This run uses the ASAP7 PDK with modified .lib files. The gates' delay, capacitance and power values were changed, so the results differ from those of the original ASAP7. The other PDK files (.lef, .gds, wire RC) are unchanged.

--- config.mk ---
export PLATFORM = asap7
export DESIGN_NAME = core_test_monitor
export DESIGN_NICKNAME = d
export VERILOG_FILES = /design/src/rtl/core_test_monitor.sv
export SDC_FILE = /design/constraint.sdc
export NUM_CORES = 1
export LEC_CHECK = 0
export BUFFER_PORTS_ARGS = -buffer_cell BUFx2_ASAP7_75t_R
export CAP_MARGIN = 25
export CELL_PAD_IN_SITES_DETAIL_PLACEMENT = 1
export CELL_PAD_IN_SITES_GLOBAL_PLACEMENT = 2
export CORE_MARGIN = 1
export CORE_UTILIZATION = 37
export CORNER = TC
export DETAILED_ROUTE_END_ITERATION = 7
export PLACE_DENSITY = 0.95
export SLEW_MARGIN = 20
export SYNTH_ARGS = -nofsm -noshare
export SYNTH_HDL_FRONTEND = slang
export SYNTH_SLANG_ARGS = --single-unit
export TC_NLDM_LIB_FILES = /design/modified/asap7sc7p5t_AO_RVT_TT_nldm_211120.lib /design/modified/asap7sc7p5t_INVBUF_RVT_TT_nldm_220122.lib /design/modified/asap7sc7p5t_OA_RVT_TT_nldm_211120.lib /design/modified/asap7sc7p5t_SIMPLE_RVT_TT_nldm_211120.lib /design/modified/asap7sc7p5t_SEQ_RVT_TT_nldm_220123.lib
--- constraint.sdc ---
# times in ps, capacitances in fF
create_clock -name clock -period 724 [get_ports clock]
set_input_delay 108.6 -clock clock [delete_from_list [all_inputs] [get_ports clock]]
set_output_delay 108.6 -clock clock [all_outputs]
set_load 3 [all_outputs]
--- src/rtl/core_test_monitor.sv ---
// rtl/core_test_monitor.sv - holds a core in reset, then watches its tohost writes for pass/fail/timeout
// Optional write counter output enabled by CORE_TEST_MONITOR_WRCOUNT_EN.
module core_test_monitor #(
  parameter int unsigned       RESET_CYCLES   = 1,
  parameter int unsigned       TIMEOUT_CYCLES = 30,
  parameter int unsigned       ADDR_W         = 32,
  parameter int unsigned       DATA_W         = 32,
  parameter logic [ADDR_W-1:0] TOHOST_ADDR    = ADDR_W'(32'h0000_1000)
) (
  input  logic              clock,
  input  logic              reset,
  output logic              core_reset,
  input  logic              wr_en,
  input  logic [ADDR_W-1:0] wr_addr,
  input  logic [DATA_W-1:0] wr_data,
  output logic              done,
  output logic              pass,
  output logic              fail,
  output logic              timeout,
  output logic [DATA_W-2:0] fail_code,
  output logic [31:0]       cycle_count
`ifdef CORE_TEST_MONITOR_WRCOUNT_EN
  ,
  output logic [15:0]       wr_count
`endif
);

  localparam logic [2:0] S_HOLD    = 3'd0;
  localparam logic [2:0] S_RUN     = 3'd1;
  localparam logic [2:0] S_PASS    = 3'd2;
  localparam logic [2:0] S_FAIL    = 3'd3;
  localparam logic [2:0] S_TIMEOUT = 3'd4;

  localparam logic        TO_EN   = (TIMEOUT_CYCLES != 0);
  localparam logic [31:0] TO_LAST = TO_EN ? 32'(TIMEOUT_CYCLES - 1) : 32'd0;

  logic [2:0]  state;
  logic [31:0] hold_cnt;
  logic        hit;
  logic        is_pass;
  logic        is_fail;
  logic        to_hit;

  assign hit     = (state == S_RUN) && wr_en && (wr_addr == TOHOST_ADDR);
  assign is_pass = (wr_data == DATA_W'(1));
  assign is_fail = wr_data[0] && !is_pass;
  assign to_hit  = TO_EN && (cycle_count == TO_LAST);

  always_ff @(posedge clock) begin
    if (reset) begin
      state       <= S_HOLD;
      hold_cnt    <= 32'(RESET_CYCLES);
      core_reset  <= 1'b1;
      done        <= 1'b0;
      pass        <= 1'b0;
      fail        <= 1'b0;
      timeout     <= 1'b0;
      fail_code   <= '0;
      cycle_count <= '0;
    end else begin
      case (state)
        S_HOLD: begin
          if (hold_cnt == 32'd0) begin
            state      <= S_RUN;
            core_reset <= 1'b0;
          end else begin
            hold_cnt <= hold_cnt - 32'd1;
          end
        end
        S_RUN: begin
          // A pass/fail write on the timeout cycle takes priority over the timeout.
          if (hit && is_pass) begin
            state      <= S_PASS;
            pass       <= 1'b1;
            done       <= 1'b1;
            core_reset <= 1'b1;
          end else if (hit && is_fail) begin
            state      <= S_FAIL;
            fail       <= 1'b1;
            done       <= 1'b1;
            core_reset <= 1'b1;
            fail_code  <= wr_data[DATA_W-1:1];
          end else if (to_hit) begin
            state      <= S_TIMEOUT;
            timeout    <= 1'b1;
            done       <= 1'b1;
            core_reset <= 1'b1;
          end else if (cycle_count != 32'hFFFF_FFFF) begin
            cycle_count <= cycle_count + 32'd1;
          end
        end
        default: ;
      endcase
    end
  end

`ifdef CORE_TEST_MONITOR_WRCOUNT_EN
  always_ff @(posedge clock) begin
    if (reset) begin
      wr_count <= '0;
    end else if ((state == S_RUN) && wr_en && (wr_count != 16'hFFFF)) begin
      wr_count <= wr_count + 16'd1;
    end
  end
`endif

endmodule
--- asap7_excerpts/config.mk ---
# From asap7/config.mk (excerpt)
# A value set with ?= is a default, which the design's own settings replace.
export DONT_USE_CELLS          = *x1p*_ASAP7* *xp*_ASAP7*
export DONT_USE_CELLS          += SDF* ICG*
export PLACE_DENSITY ?= 0.60
export MIN_ROUTING_LAYER       ?= M2
export MIN_CLK_ROUTING_LAYER   ?= M4
export MAX_ROUTING_LAYER       ?= M7
--- asap7_excerpts/tech.lef ---
# From asap7/lef/asap7_tech_1x_201209.lef (excerpt)
LAYER M1
  TYPE ROUTING ;
  DIRECTION VERTICAL ;
  PITCH 0.036 ;
  WIDTH 0.018 ;
END M1
LAYER M2
  TYPE ROUTING ;
  DIRECTION HORIZONTAL ;
  WIDTH 0.018 ;
  PITCH 0.045 0.036 ;
END M2
LAYER M3
  TYPE ROUTING ;
  DIRECTION VERTICAL ;
  PITCH 0.036 ;
  WIDTH 0.018 ;
END M3
LAYER M4
  TYPE ROUTING ;
  DIRECTION HORIZONTAL ;
  PITCH 0.048 ;
  WIDTH 0.024 ;
END M4
LAYER M5
  TYPE ROUTING ;
  DIRECTION VERTICAL ;
  PITCH 0.048 ;
  WIDTH 0.024 ;
END M5
LAYER M6
  TYPE ROUTING ;
  DIRECTION HORIZONTAL ;
  PITCH 0.064 ;
  WIDTH 0.032 ;
END M6
LAYER M7
  TYPE ROUTING ;
  DIRECTION VERTICAL ;
  PITCH 0.064 ;
  WIDTH 0.032 ;
  TYPE ROUTING ;
  DIRECTION VERTICAL ;
END M7
# From asap7/lef/asap7sc7p5t_28_R_1x_220121a.lef (excerpt)
SITE asap7sc7p5t
  CLASS CORE ;
  SIZE 0.054 BY 0.270 ;
END asap7sc7p5t
--- asap7_excerpts/setRC.tcl ---
# From asap7/setRC.tcl (excerpt)
# Resistance in kohm and capacitance in fF, per um of wire. Final timing uses extracted values instead.
set_layer_rc -layer M2 -resistance 4.62311E-02 -capacitance 1.84542E-01
set_layer_rc -layer M3 -resistance 3.63251E-02 -capacitance 1.53955E-01
set_layer_rc -layer M4 -resistance 2.03083E-02 -capacitance 1.89434E-01
set_layer_rc -layer M5 -resistance 1.93005E-02 -capacitance 1.71593E-01
set_layer_rc -layer M6 -resistance 1.18619E-02 -capacitance 1.76146E-01
set_layer_rc -layer M7 -resistance 1.25311E-02 -capacitance 1.47030E-01
set_wire_rc -signal -resistance 3.23151E-02 -capacitance 1.73323E-01
set_wire_rc -clock -resistance 5.13971E-02 -capacitance 1.44549E-01
--- asap7_excerpts/modified/cells.lib ---
/* modified .lib: these are not the original PDK's values */
/* Excerpt of the modified library that the flow read. Cells: for some kinds of gate, the type with
   the most instances after synthesis of the first run. It also covers part of the worst setup path
   after synthesis of the first run. Delay tables are given for some arcs of that path, cut to the
   rows and columns near its slews and loads. Further tables are examples, with their first few
   index points only. All files have the units and conditions of the first. Other cells, attributes
   and tables are omitted. */
/* /design/modified/asap7sc7p5t_AO_RVT_TT_nldm_211120.lib (modified) */
library (asap7sc7p5t_AO_RVT_TT_nldm_211120) {
  delay_model : table_lookup;
  capacitive_load_unit (1,ff);
  leakage_power_unit : "1pW";
  time_unit : "1ps";
  voltage_unit : "1V";
  input_threshold_pct_fall : 50;
  input_threshold_pct_rise : 50;
  nom_voltage : 0.7;
  output_threshold_pct_fall : 50;
  output_threshold_pct_rise : 50;
  slew_lower_threshold_pct_fall : 10;
  slew_lower_threshold_pct_rise : 10;
  slew_upper_threshold_pct_fall : 90;
  slew_upper_threshold_pct_rise : 90;
  lu_table_template (delay_template_7x7_x1) {
    variable_1 : input_net_transition;
    variable_2 : total_output_net_capacitance;
  }
  cell (AO21x1_ASAP7_75t_R) {
    area : 0.08748;
    leakage_power () {
      value : 189.279;
    }
    pin (Y) {
      direction : output;
      function : "(A1 * A2) + (B)";
      max_capacitance : 46.08;
      timing () {
        related_pin : "A1";
        timing_sense : positive_unate;
        timing_type : combinational;
        cell_rise (delay_template_7x7_x1) {
          index_1 ("5, 10");
          index_2 ("0.72, 1.44");
          values ( \
            "16.8285, 20.1315", \
            "17.9467, 21.2481" \
          );
        }
      }
    }
    pin (A1) {
      direction : input;
      capacitance : 0.589387;
      rise_capacitance : 0.589387;
      fall_capacitance : 0.580328;
    }
    pin (A2) {
      direction : input;
      capacitance : 0.604221;
      rise_capacitance : 0.604221;
      fall_capacitance : 0.603787;
    }
    pin (B) {
      direction : input;
      capacitance : 0.604981;
      rise_capacitance : 0.598381;
      fall_capacitance : 0.604981;
    }
  }
}
/* /design/modified/asap7sc7p5t_INVBUF_RVT_TT_nldm_220122.lib (modified) */
library (asap7sc7p5t_INVBUF_RVT_TT_nldm_211120) {
  lu_table_template (delay_template_7x7_x1) {
    variable_1 : input_net_transition;
    variable_2 : total_output_net_capacitance;
  }
  cell (BUFx2_ASAP7_75t_R) {
    area : 0.0729;
    leakage_power () {
      value : 171.897;
    }
    pin (Y) {
      direction : output;
      function : "A";
      max_capacitance : 92.16;
      timing () {
        related_pin : "A";
        timing_sense : positive_unate;
        timing_type : combinational;
        cell_fall (delay_template_7x7_x1) {
          index_1 ("5, 10, 20, 40");
          index_2 ("5.76, 11.52");
          values ( \
            "27.5839, 37.5525", \
            "29.3427, 39.3118", \
            "32.976, 43.0501", \
            "39.8669, 49.8761" \
          );
        }
      }
    }
    pin (A) {
      direction : input;
      capacitance : 0.55565;
      rise_capacitance : 0.55565;
      fall_capacitance : 0.555599;
    }
  }
  cell (INVx1_ASAP7_75t_R) {
    area : 0.04374;
    leakage_power () {
      value : 72.6455;
    }
    pin (Y) {
      direction : output;
      function : "!A";
      max_capacitance : 46.08;
      timing () {
        related_pin : "A";
        timing_sense : negative_unate;
        timing_type : combinational;
        cell_rise (delay_template_7x7_x1) {
          index_1 ("5, 10");
          index_2 ("0.72, 1.44, 2.88");
          values ( \
            "5.18036, 7.38094, 11.6816", \
            "6.52452, 8.71193, 12.9847" \
          );
        }
      }
    }
    pin (A) {
      direction : input;
      capacitance : 0.805906;
      rise_capacitance : 0.805906;
      fall_capacitance : 0.805541;
    }
  }
}
/* /design/modified/asap7sc7p5t_OA_RVT_TT_nldm_211120.lib (modified) */
library (asap7sc7p5t_OA_RVT_TT_nldm_211120) {
  lu_table_template (delay_template_7x7_x1) {
    variable_1 : input_net_transition;
    variable_2 : total_output_net_capacitance;
  }
  power_lut_template (power_template_7x7_x1) {
    variable_1 : input_transition_time;
    variable_2 : total_output_net_capacitance;
  }
  cell (OA211x2_ASAP7_75t_R) {
    area : 0.11664;
    leakage_power () {
      value : 217.071;
    }
    pin (Y) {
      direction : output;
      function : "(A1 * B * C) + (A2 * B * C)";
      max_capacitance : 92.16;
      timing () {
        related_pin : "A1";
        timing_sense : positive_unate;
        timing_type : combinational;
        cell_rise (delay_template_7x7_x1) {
          index_1 ("5, 10");
          index_2 ("1.44, 2.88, 5.76");
          values ( \
            "26.8307, 31.1006, 38.2298", \
            "28.2677, 32.5431, 39.6638" \
          );
        }
      }
      internal_power () {
        related_pin : "C";
        when : "(!A1 * A2 * B)";
        rise_power (power_template_7x7_x1) {
          index_1 ("5, 10");
          index_2 ("1.44, 2.88, 5.76");
          values ( \
            "0.167855, 0.173368, 0.180413", \
            "0.166097, 0.171735, 0.179263" \
          );
        }
      }
    }
    pin (A1) {
      direction : input;
      capacitance : 0.483211;
      rise_capacitance : 0.478292;
      fall_capacitance : 0.483211;
    }
    pin (A2) {
      direction : input;
      capacitance : 0.511739;
      rise_capacitance : 0.511484;
      fall_capacitance : 0.511739;
    }
    pin (B) {
      direction : input;
      capacitance : 0.389874;
      rise_capacitance : 0.389874;
      fall_capacitance : 0.383674;
    }
    pin (C) {
      direction : input;
      capacitance : 0.400409;
      rise_capacitance : 0.400409;
      fall_capacitance : 0.391897;
    }
  }
}
/* /design/modified/asap7sc7p5t_SIMPLE_RVT_TT_nldm_211120.lib (modified) */
library (asap7sc7p5t_SIMPLE_RVT_TT_nldm_211120) {
  lu_table_template (delay_template_7x7_x1) {
    variable_1 : input_net_transition;
    variable_2 : total_output_net_capacitance;
  }
  power_lut_template (power_template_7x7_x1) {
    variable_1 : input_transition_time;
    variable_2 : total_output_net_capacitance;
  }
  cell (AND3x1_ASAP7_75t_R) {
    area : 0.08748;
    leakage_power () {
      value : 155.17;
    }
    pin (Y) {
      direction : output;
      function : "(A * B * C)";
      max_capacitance : 46.08;
      timing () {
        related_pin : "B";
        timing_sense : positive_unate;
        timing_type : combinational;
        cell_rise (delay_template_7x7_x1) {
          index_1 ("20, 40");
          index_2 ("0.72, 1.44");
          values ( \
            "29.2617, 33.3884", \
            "33.5839, 37.852" \
          );
        }
      }
    }
    pin (A) {
      direction : input;
      capacitance : 0.731296;
      rise_capacitance : 0.730486;
      fall_capacitance : 0.731296;
    }
    pin (B) {
      direction : input;
      capacitance : 0.685739;
      rise_capacitance : 0.685739;
      fall_capacitance : 0.670965;
    }
    pin (C) {
      direction : input;
      capacitance : 0.68484;
      rise_capacitance : 0.68484;
      fall_capacitance : 0.668703;
    }
  }
  cell (NAND2x1_ASAP7_75t_R) {
    area : 0.08748;
    leakage_power () {
      value : 81.1996;
    }
    pin (Y) {
      direction : output;
      function : "(!A) + (!B)";
      max_capacitance : 46.08;
      timing () {
        related_pin : "B";
        timing_sense : negative_unate;
        timing_type : combinational;
        cell_rise (delay_template_7x7_x1) {
          index_1 ("20, 40");
          index_2 ("1.44, 2.88");
          values ( \
            "17.7867, 24.0106", \
            "23.863, 31.6794" \
          );
        }
      }
      internal_power () {
        related_pin : "B";
        rise_power (power_template_7x7_x1) {
          index_1 ("5, 10");
          index_2 ("0.72, 1.44");
          values ( \
            "0.252064, 0.26209", \
            "0.242147, 0.250003" \
          );
        }
      }
    }
    pin (A) {
      direction : input;
      capacitance : 1.0595;
      rise_capacitance : 1.0595;
      fall_capacitance : 1.02075;
    }
    pin (B) {
      direction : input;
      capacitance : 1.05965;
      rise_capacitance : 1.05806;
      fall_capacitance : 1.05965;
    }
  }
  cell (NOR2x1_ASAP7_75t_R) {
    area : 0.08748;
    leakage_power () {
      value : 96.8341;
    }
    pin (Y) {
      direction : output;
      function : "(!A * !B)";
      max_capacitance : 46.08;
      timing () {
        related_pin : "A";
        timing_sense : negative_unate;
        timing_type : combinational;
        cell_rise (delay_template_7x7_x1) {
          index_1 ("5, 10, 20");
          index_2 ("0.72, 1.44");
          values ( \
            "9.49606, 12.3667", \
            "11.0345, 13.9278", \
            "13.4771, 16.6966" \
          );
        }
      }
    }
    pin (A) {
      direction : input;
      capacitance : 1.08147;
      rise_capacitance : 1.04084;
      fall_capacitance : 1.08147;
    }
    pin (B) {
      direction : input;
      capacitance : 1.09855;
      rise_capacitance : 1.09855;
      fall_capacitance : 1.09589;
    }
  }
  cell (OR4x1_ASAP7_75t_R) {
    area : 0.10206;
    leakage_power () {
      value : 77.2794;
    }
    pin (Y) {
      direction : output;
      function : "(A) + (B) + (C) + (D)";
      max_capacitance : 46.08;
    }
    pin (A) {
      direction : input;
      capacitance : 0.655793;
      rise_capacitance : 0.655793;
      fall_capacitance : 0.651748;
    }
    pin (B) {
      direction : input;
      capacitance : 0.60704;
      rise_capacitance : 0.595181;
      fall_capacitance : 0.60704;
    }
    pin (C) {
      direction : input;
      capacitance : 0.602555;
      rise_capacitance : 0.590732;
      fall_capacitance : 0.602555;
    }
    pin (D) {
      direction : input;
      capacitance : 0.623955;
      rise_capacitance : 0.610271;
      fall_capacitance : 0.623955;
    }
  }
  cell (OR5x1_ASAP7_75t_R) {
    area : 0.11664;
    pin (Y) {
      direction : output;
      function : "(A) + (B) + (C) + (D) + (E)";
      max_capacitance : 46.08;
      timing () {
        related_pin : "C";
        timing_sense : positive_unate;
        timing_type : combinational;
        cell_fall (delay_template_7x7_x1) {
          index_1 ("10, 20");
          index_2 ("2.88, 5.76");
          values ( \
            "38.0287, 46.1013", \
            "39.4242, 47.4876" \
          );
        }
      }
    }
    pin (A) {
      direction : input;
      capacitance : 0.568327;
      rise_capacitance : 0.568327;
      fall_capacitance : 0.566827;
    }
    pin (B) {
      direction : input;
      capacitance : 0.516634;
      rise_capacitance : 0.503972;
      fall_capacitance : 0.516634;
    }
    pin (C) {
      direction : input;
      capacitance : 0.514807;
      rise_capacitance : 0.501781;
      fall_capacitance : 0.514807;
    }
    pin (D) {
      direction : input;
      capacitance : 0.5155;
      rise_capacitance : 0.502745;
      fall_capacitance : 0.5155;
    }
    pin (E) {
      direction : input;
      capacitance : 0.556538;
      rise_capacitance : 0.54286;
      fall_capacitance : 0.556538;
    }
  }
  cell (XNOR2x2_ASAP7_75t_R) {
    area : 0.16038;
    leakage_power () {
      value : 260.191;
    }
    pin (Y) {
      direction : output;
      function : "(A * B) + (!A * !B)";
      max_capacitance : 92.16;
      timing () {
        related_pin : "A";
        timing_sense : positive_unate;
        timing_type : combinational;
        when : "B";
        cell_rise (delay_template_7x7_x1) {
          index_1 ("5, 10, 20");
          index_2 ("1.44, 2.88");
          values ( \
            "21.2269, 24.8092", \
            "22.3461, 25.928", \
            "24.5253, 28.0953" \
          );
        }
      }
    }
    pin (A) {
      direction : input;
      capacitance : 1.48816;
      rise_capacitance : 1.48164;
      fall_capacitance : 1.48816;
    }
    pin (B) {
      direction : input;
      capacitance : 1.43873;
      rise_capacitance : 1.43873;
      fall_capacitance : 1.27873;
    }
  }
}
/* /design/modified/asap7sc7p5t_SEQ_RVT_TT_nldm_220123.lib (modified) */
library (asap7sc7p5t_SEQ_RVT_TT_nldm_220123) {
  lu_table_template (delay_template_7x7) {
    variable_1 : input_net_transition;
    variable_2 : total_output_net_capacitance;
  }
  power_lut_template (passive_power_template_7x1) {
    variable_1 : input_transition_time;
  }
  cell (DFFHQNx1_ASAP7_75t_R) {
    area : 0.2916;
    leakage_power () {
      value : 317.037;
    }
    pin (QN) {
      direction : output;
      function : "IQN";
      max_capacitance : 46.08;
      timing () {
        related_pin : "CLK";
        timing_sense : non_unate;
        timing_type : rising_edge;
        cell_rise (delay_template_7x7) {
          index_1 ("5, 10");
          index_2 ("0.72, 1.44");
          values ( \
            "50.6364, 55.8992", \
            "52.5002, 57.7689" \
          );
        }
      }
    }
    pin (CLK) {
      direction : input;
      capacitance : 0.550694;
      rise_capacitance : 0.550382;
      fall_capacitance : 0.550694;
      internal_power () {
        when : "(!D * !QN)";
        fall_power (passive_power_template_7x1) {
          index_1 ("5, 10, 20");
          values ( \
            "0.476285, 0.473436, 0.46854" \
          );
        }
      }
    }
    pin (D) {
      direction : input;
      capacitance : 0.648234;
      rise_capacitance : 0.648234;
      fall_capacitance : 0.644619;
    }
    ff (IQN,IQNN) {
      clocked_on : "CLK";
      next_state : "!D";
    }
  }
}
The following results are with the modified .lib, not the original.
# Use of the excerpt's cells after synthesis of the first run
# synth_cell_usage
cell_type	n	area_um2
DFFHQNx1	103	30.035
INVx1	87	3.805
NAND2x1	65	5.686
OA211x2	36	4.199
AND3x1	35	3.062
AO21x1	34	2.974
BUFx2	29	2.114
NOR2x1	22	1.925
OR4x1	17	1.735
OR5x1	13	1.516
XNOR2x2	5	0.802
types not in the excerpt (25)	142	17.088
all cells	588	74.941

# Worst setup path after synthesis of the first run, arc by arc
# No wires, ideal clock.
# synth_launch
path_kind	in2reg
port_arrival_ps	108.6
# synth_arcs
cell_type	pins	edge_in_out	input_transition_ps	load_fF	arc_delay_ps
OR4x1	D->Y	fall->fall	0.0	0.56	23.6
OR5x1	E->Y	fall->fall	8.7	1.12	33.2
OR5x1	C->Y	fall->fall	13.3	4.25	42.3
AND4x1	C->Y	fall->fall	27.5	0.56	24.7
BUFx2	A->Y	fall->fall	9.0	6.66	30.5
BUFx2	A->Y	fall->fall	27.4	9.22	41.6
NAND2x1	B->Y	fall->rise	36.2	1.71	24.1
AND3x1	B->Y	rise->rise	26.8	0.65	30.3
# synth_path_end
arrival_time_ps	359.0
t_required_ps	701.6
path_slack_ps	342.7

The following results are with the modified .lib, not the original.
==> flow_summary.ini, run 1 <==
[place]
place.detailed.hpwl_mm = 1.28
place.port_buffers = 134
post_placement_cell_count = 797
gp_routability_congestion = 0.551

[cells_and_area]
layout.nets = 771
post-route-util = 0.436
diodes = 0
fillerInstances = 1330
cell_count_final_fillers_out = 813
area_grow_syn2layout_pct = 16.1
ratio_of_cells_with_drive_above_1_in_the_final_layout = 0.348
layout_commonest_cell = BUFx2
final_cell_mix = BUFx2 (134), DFFHQNx1 (103), INVx1 (87)

[yosys]
synthesis.yosys.warnings = 1
synth-seq-cells = 103
syn-mean-instance-area_um2 = 0.127
synth.largest_area_cell = DFFHQNx1
synth.yosys.seq_area_share = 0.401
synth.lib_cells_used.distinct = 36
ys_async_sr_fraction = 0
postSynth.topFlopCell = DFFHQNx1
mappedNetlistNets = 655
synth.area.top_cells = DFFHQNx1 (40%), NAND2x1 (7.6%), OA211x2 (5.6%), INVx1 (5.1%), AOI21x1 (4.8%)
post-synth-top-area-fraction = 0.401
cell_area_after_technology_mapping_um2 = 74.9
netlist_instances = 588

[cts]
tritoncts = done
postCtsHoldBufs = 0
cts.clk_slew.worst_paths_ps = 36
cts_root_buffer = BUFx4
post_cts_resized = 0
cts.path.max_buffers = 2
post_cts.repair.setup_buffers = 0
cts_max_level = 3
cts_sinks = 103
clk_latency_ps = 74
numCtsBuffers = 9

[timing]
totalNegativeSetupSlack_ps = 0
timing_max_transition_violations_final = 0
worst-slew-pin-transition_ps = 195
clock_skew_ps = 7.06
layout_min_cycle_time_ps = 471
final_hold_viol_count = 0
slew-limit-headroom = 0.390
timing.fmax_mhz = 2120
rsz0062_at_grt = no
whs_ps = 56.2
final-setup-viol-count = 0
post-route-period-util = 0.650

[power]
power_per_cell_area_mw_per_mm2 = 6170
maximum_vdd_drop_mv = 2.02
static-leakage-power_uw = 0.108

[detailed_routing]
route.final.wire_length_mm = 1.67
detail_route.wl_per_cell_um = 2.06
via_per_inst = 6.90
drtPass1Iterations = 4
detailroute.via_count = 5609
drtAntennaViolNets = 0
first_iter_violations = 144
drt_drc_violations_left = 0

[hold_path]
class_of_the_worst_hold_path = flip-flop to flip-flop

[floorplanning]
row_count = 52
top_level_ports = 135
die_area_um2 = 263
start_util = 0.376
core_um2 = 199
die_x_um = 16.2
die_y_um = 16.2

[setup_path]
crit_path_start_kind = flip-flop
arrival_ps = 529
timing.setup.critical_path_class = flip-flop to flip-flop
critical_path.max_fanout = 29
critical_path.endpoint_type = flip-flop
cp.required_ps = 782

[global_route]
grt_first_pass_wirelength_mm = 2.68
grt_pass1_vias = 5517
maximum_number_of_pins_on_one_net_before_global_route_repair = 42
gr-total-overflow = 0
track_usage = 0.0772

[run]
max-cap-violations = 0

[run_status]
status = complete, no violations
## per-layer routing
layer  vias up  GRT usage  wire length, µm
M7           -          0                0
M6           0          0                0
M5           0     0.0213               46
M4          57     0.0221              139
M3         277      0.150              779
M2        3029      0.183              707
M1        2246          -                -
## power breakdown
group	internal (µW)	switching (µW)	leakage, µW
Sequential	170	22.1	0.0312
Combinational	112	131	0.0742
Clock	31.8	69.9	0.00244
## synth_stat cells (13+ instances only)
master,n
OR4x1,17
AND2x2,19
INVx1,87
NOR2x1,22
AND3x1,35
DFFHQNx1,103
AO21x1,34
OA211x2,36
AND4x1,15
OR3x1,17
AOI21x1,31
BUFx2,29
OR5x1,13
NAND2x1,65
## cell type report
class | count | area [µm²] | area share
clock buffers | 9 | 0.919 | 0.0106
multi-input cells | 365 | 38.4 | 0.441
flip-flops and latches | 103 | 30.0 | 0.345
well taps | 104 | 3.03 | 0.0349
repair buffers | 138 | 10.2 | 0.117
inverters | 87 | 3.81 | 0.0437
clock inverters | 7 | 0.642 | 0.00738
## worst paths after layout
path / start / end / slack, ps / cells after the start
min: hold_cnt[31] / hold_cnt[31] / 56 / 2
max: state[2] / cycle_count[13] / 253 / 7
max reg2reg: state[2] / cycle_count[13] / 253 / 7
min reg2reg: hold_cnt[31] / hold_cnt[31] / 56 / 2
## cells by family (layout without fill, tap and decap cells)
logic type / Yosys count / after routing / synth area share
DFF: 103 / 103 / 0.401
xor gates and xnor gates: 8 / 8 / 0.0173
buffers and inverters: 120 / 241 / 0.0872
and+or+nand+nor: 233 / 233 / 0.305
AOI/OAI and AO/OA: 124 / 124 / 0.189
## per-stage QoR
step                area (µm²)  total power, µW  worst slack (ps)
CTS                       87.0              540               262
global placement          85.4              436               254
detailed placement        85.4              442               248
finish                    87.0              536               253
floorplan                 74.9              427               343
global route              87.0              556               243
## registers in the layout, summed over array words and instances (netlist names)
name,flops
core_reset,1
cycle_count,32
done,1
fail,1
fail_code,31
hold_cnt,32
pass,1
state,3
timeout,1
## critical path: stages (launching register included)
cell      delay [ps]
DFFHQNx1          75
NAND2x1           49
OR4x1             21
OR5x1             28
AND4x1           117
BUFx6f            59
AND5x1            58
OA211x2           31
Note: power is estimated with default switching activity, not from simulation.
==> run 2, diff against run 1 <==
--- a/config.mk
+++ b/config.mk
@@ -10,10 +10,10 @@
 export CELL_PAD_IN_SITES_DETAIL_PLACEMENT = 1
 export CELL_PAD_IN_SITES_GLOBAL_PLACEMENT = 2
 export CORE_MARGIN = 1
-export CORE_UTILIZATION = 37
+export CORE_UTILIZATION = 35
 export CORNER = TC
 export DETAILED_ROUTE_END_ITERATION = 7
-export PLACE_DENSITY = 0.95
+export PLACE_DENSITY = 0.91
 export SLEW_MARGIN = 20
 export SYNTH_ARGS = -nofsm -noshare
 export SYNTH_HDL_FRONTEND = slang
==> constraint.sdc (replaced) <==
# times in ps, capacitances in fF
create_clock -name clock -period 469 [get_ports clock]
set_input_delay 70.35 -clock clock [delete_from_list [all_inputs] [get_ports clock]]
set_output_delay 70.35 -clock clock [all_outputs]
set_load 3 [all_outputs]
The following results are with the modified .lib, not the original.
==> run 2 against run 1 <==
Global-route usage shrank 0.42 points. Hold slack got worse by 28 ps. Core utilization down 1.7 points. Sequential share of layout area decreased by 0.18 points. Clock power up 54%. Sequential cell count unchanged. Wire length rose by 0.84%. Critical endpoint is now hold_cnt[17].
==> flow_summary.ini, run 2 (same netlist as run 1, synthesis figures left out) <==
[run_status]
status = complete, no violations

[setup_path]
cp.required_ps = 523
worstReg2RegStart = hold_cnt[6]
arrival_ps = 455
timing.setup.critical_path_class = flip-flop to flip-flop
crit-reg2reg-capture = hold_cnt[17]
reg2regPathDepth = 6
critical_path.endpoint_type = flip-flop
startpoint = hold_cnt[6]
r2r_slack_ps = 67
crit_path_start_kind = flip-flop
critical_path.max_fanout = 20

[floorplanning]
die_x_um = 16.6
start_util = 0.359
top_level_ports = 135
die_y_um = 16.6
row_count = 53
core_um2 = 209
die_area_um2 = 277

[run]
max-cap-violations = 0

[detailed_routing]
detail_route.wl_per_cell_um = 2.06
via_per_inst = 6.83
drt_drc_violations_left = 0
detailroute.via_count = 5590
drtAntennaViolNets = 0
first_iter_violations = 102
route.final.wire_length_mm = 1.69
drtPass1Iterations = 2

[timing]
totalNegativeSetupSlack_ps = 0
timing.fmax_mhz = 2490
slew-limit-headroom = 0.380
layout_min_cycle_time_ps = 402
rsz0062_at_grt = no
final_hold_viol_count = 0
worst-slew-pin-transition_ps = 198
final-setup-viol-count = 0
timing_max_transition_violations_final = 0
post-route-period-util = 0.856
clock_skew_ps = 6.05

[global_route]
grt_first_pass_wirelength_mm = 2.68
grt_pass1_vias = 5437
track_usage = 0.0731
maximum_number_of_pins_on_one_net_before_global_route_repair = 45
gr-total-overflow = 0

[power]
comb_power_share = 0.453
share_clk_of_total_power = 0.190
static-leakage-power_uw = 0.109
total_power_uw = 828
maximum_vdd_drop_mv = 3.48
sequential_share_of_power = 0.357
power_per_cell_area_mw_per_mm2 = 9470
internal-power_uw = 494
net_switching_power_uw = 334
power.switching_fraction = 0.403

[cells_and_area]
final_cell_mix = BUFx2 (135), DFFHQNx1 (103), INVx1 (87)
ratio_of_cells_with_drive_above_1_in_the_final_layout = 0.352
largest_registers = cycle_count: 32 flops, hold_cnt: 32 flops, fail_code: 31 flops
layout.nets = 775
fillerInstances = 1320
diodes = 0
layout_commonest_cell = BUFx2
area_grow_syn2layout_pct = 16.7

[cts]
cts_max_level = 3
numCtsBuffers = 9
cts.path.max_buffers = 2
cts_root_buffer = BUFx4
cts_sinks = 103
cts.clk_slew.worst_paths_ps = 34
postCtsHoldBufs = 0
clk_latency_ps = 71
tritoncts = done
post_cts.repair.setup_buffers = 0
post_cts_resized = 0

[hold_path]
class_of_the_worst_hold_path = primary input to flip-flop
min_path_cells = 2
worst_hold_path.endpoint = fail_code[9]
hold_start = wr_data[10]

[place]
gp_routability_congestion = 0.558
place.detailed.hpwl_mm = 1.30
place.port_buffers = 134
## run 2: changes by cell type in the layout (fill, tap and decap cells not counted), sizes merged
| cell | change |
|---|---|
| BUF | +7 |
| INV | -3 |
## run 2: critical path, stage by stage, from the launching register on
cell and delay, ps:
DFFHQNx1 88, AND5x2 58, AND4x2 50, AND4x2 66
NOR3x2 60, AO21x1 41, AOI21x1 13
## run 2: per-stage QoR
step / hold WS [ps] / std cells / instance area, µm² / utilization / setup slack [ps]
after floorplan: 55.2 / 588 / 74.9 / - / 105
after global placement: 56.2 / 803 / 85.9 / 0.412 / 75.2
after detailed placement: 56.9 / 803 / 85.9 / 0.412 / 70.0
after CTS: 25.6 / 819 / 87.5 / 0.419 / 68.1
after global routing: 22.2 / 819 / 87.5 / 0.419 / 54.2
final: 27.8 / 819 / 87.5 / 0.419 / 67.4
## run 2: worst max path at each step
stage | slack, ps | depth (start not counted) | to
after floorplan | 105 | 7 | hold_cnt[12]
after global placement | 75 | 8 | cycle_count[4]
after detailed placement | 70 | 8 | cycle_count[4]
after CTS | 68 | 6 | hold_cnt[19]
after global routing | 54 | 6 | hold_cnt[17]
final | 67 | 6 | hold_cnt[17]
## run 2: routing by layer
metal	wire length, µm	part of all wire	global-route usage
M6	0	0	0
M4	144	0.085	0.0202
M7	0	0	0
M3	771	0.46	0.141
M2	724	0.43	0.176
M5	46	0.027	0.0197
## run 2: power groups by stage
stage,clock [µW],combinational (µW),sequential [µW]
finish,157,375,296
global route,167,393,298
CTS,160,378,296
detailed placement,0,377,307
global placement,0,370,305
floorplan,0,358,301
## run 2: final cells by class
type / instances / area, µm² / area share
Multi-Input combinational cell: 365 / 38.4 / 0.439
Sequential cell: 103 / 30.0 / 0.343
Timing Repair Buffer: 142 / 10.6 / 0.121
Inverter: 87 / 3.81 / 0.0435
Tap cell: 106 / 3.09 / 0.0353
Clock buffer: 12 / 1.22 / 0.0140
Clock inverter: 4 / 0.335 / 0.00383
==> run 3, diff against run 2 <==
--- a/config.mk
+++ b/config.mk
@@ -13,7 +13,8 @@
 export CORE_UTILIZATION = 35
 export CORNER = TC
 export DETAILED_ROUTE_END_ITERATION = 7
-export PLACE_DENSITY = 0.91
+export PLACE_DENSITY = 0.92
+export SKIP_CTS_REPAIR_TIMING = 1
 export SLEW_MARGIN = 20
 export SYNTH_ARGS = -nofsm -noshare
 export SYNTH_HDL_FRONTEND = slang
The following results are with the modified .lib, not the original.
==> run 3 against run 2 <==
Combinational power barely moved. Power rose by 0.26%. Largest power group unchanged. Sequential power barely moved.
==> flow_summary.ini, run 3 (same netlist as run 1, synthesis figures left out) <==
[detailed_routing]
detail_route.wl_per_cell_um = 2.09
drtPass1Iterations = 3
drtAntennaViolNets = 0
detailroute.via_count = 5605
via_per_inst = 6.84
first_iter_violations = 122
drt_drc_violations_left = 0
route.final.wire_length_mm = 1.72

[timing]
totalNegativeSetupSlack_ps = 0
layout_min_cycle_time_ps = 408
post-route-period-util = 0.870
timing_max_transition_violations_final = 0
clock_skew_ps = 5.96
final_hold_viol_count = 0
final-setup-viol-count = 0
timing.fmax_mhz = 2450
slew-limit-headroom = 0.415
rsz0062_at_grt = no
worst-slew-pin-transition_ps = 187

[cts]
cts.clk_slew.worst_paths_ps = 36
tritoncts = done
cts.path.max_buffers = 2
cts_root_buffer = BUFx4
cts_sinks = 103
cts_max_level = 3
numCtsBuffers = 9
clk_latency_ps = 72

[floorplanning]
die_x_um = 16.6
core_um2 = 209
die_area_um2 = 277
row_count = 53
start_util = 0.359
die_y_um = 16.6
top_level_ports = 135

[global_route]
maximum_number_of_pins_on_one_net_before_global_route_repair = 42
gr-total-overflow = 0
track_usage = 0.0750
global_route.peak_usage_layer = M2
grt_first_pass_wirelength_mm = 2.76
grt_pass1_vias = 5570
grtUsagem2 = 0.183
global_route.usage.m3 = 0.142
grt_use_m4 = 0.0217

[cells_and_area]
ratio_of_cells_with_drive_above_1_in_the_final_layout = 0.353
diodes = 0
final_cell_mix = BUFx2 (134), DFFHQNx1 (103), INVx1 (87)
final_design_area_no_fill_um2 = 87.5
largest_registers = cycle_count: 32 flops, hold_cnt: 32 flops, fail_code: 31 flops
area_grow_syn2layout_pct = 16.8
layout.nets = 776
layout_commonest_cell = BUFx2

[hold_path]
class_of_the_worst_hold_path = primary input to flip-flop

[place]
gp_routability_congestion = 0.549
place.detailed.hpwl_mm = 1.33
placed_area_um2 = 86.0
place.port_buffers = 134

[setup_path]
worstReg2RegStart = state[2]
delay_heaviest_family_cp = simple AND/OR/NAND/NOR gates
cp-endpoint = cycle_count[20]
worst_path_cell_chain = NAND2x1, OR4x1, OR5x1, AND4x1, BUFx3, AND3x1, OA21x2
crit_path_start_kind = flip-flop
reg2regPathDepth = 7
crit-reg2reg-capture = cycle_count[20]
cp.depth = 7
crit_path_max_incr_delay_ps = 95
critical_path.endpoint_type = flip-flop
cp.required_ps = 530
critical_path.max_fanout = 15
critical-path-slowest-cell = AND4x1
arrival_ps = 469
r2r_slack_ps = 61
startpoint = state[2]
timing.setup.critical_path_class = flip-flop to flip-flop
critical_path.n_buffers_inverters = 1

[power]
maximum_vdd_drop_mv = 3.35
power_per_cell_area_mw_per_mm2 = 9490
static-leakage-power_uw = 0.109

[run_status]
status = complete, no violations

[run]
max-cap-violations = 0
run 3: cell count changes in the layout (fill, tap and decap cells not counted), sizes merged:
cell  before  now
BUF      154  153
INV       91   93
run 3: cell type report:
cell class | count | area [µm²]
clock inverter | 6 | 0.510
inverter | 87 | 3.81
clock buffer | 10 | 1.04
multi-input combinational | 365 | 38.4
tap | 106 | 3.09
fill | 1352 | 121
sequential | 103 | 30.0
timing repair buffer | 143 | 10.7
run 3: stage by stage:
stage | utilization | power (µW) | cells | hold slack (ps) | setup slack [ps]
2_1_floorplan | - | 659 | 588 | 55.2 | 105
3_5_place_dp | 0.412 | 684 | 804 | 58.3 | 56.7
4_1_cts | 0.419 | 835 | 820 | 23.2 | 62.0
3_3_place_gp | 0.412 | 675 | 804 | 56.2 | 63.0
5_1_grt | 0.419 | 860 | 820 | 18.6 | 46.9
6_report | 0.419 | 830 | 820 | 25.2 | 61.0
run 3: power breakdown:
| group | leakage (µW) | internal, µW | total (µW) | switching (µW) |
|---|---|---|---|---|
| Sequential | 0.0312 | 262 | 297 | 34.3 |
| Combinational | 0.0756 | 174 | 377 | 202 |
| Clock | 0.00236 | 52.2 | 157 | 105 |
| Total | 0.109 | 489 | 830 | 341 |
run 3: routing by layer:
layer / routed length [µm] / vias to the layer above
M2: 742 / 3014
M4: 148 / 55
M1: - / 2255
M3: 776 / 281
M7: 0 / -
M5: 48 / 0
M6: 0 / 0
run 3: worst min path at each step:
stage               cells past startpoint  slack [ps]          from             to
floorplan                               2          55  hold_cnt[31]   hold_cnt[31]
global placement                        2          56  hold_cnt[31]   hold_cnt[31]
detailed placement                      2          58  hold_cnt[31]   hold_cnt[31]
CTS                                     2          23   wr_data[31]  fail_code[30]
global route                            2          19   wr_data[10]   fail_code[9]
finish                                  2          25    wr_data[5]   fail_code[4]
run 3: worst reg2reg max path: stages, from the launching register on:
cell and delay, ps:
DFFHQNx1 75, NAND2x1 48, OR4x1 21, OR5x1 28, AND4x1 97, BUFx3 62
AND3x1 41, OA21x2 26
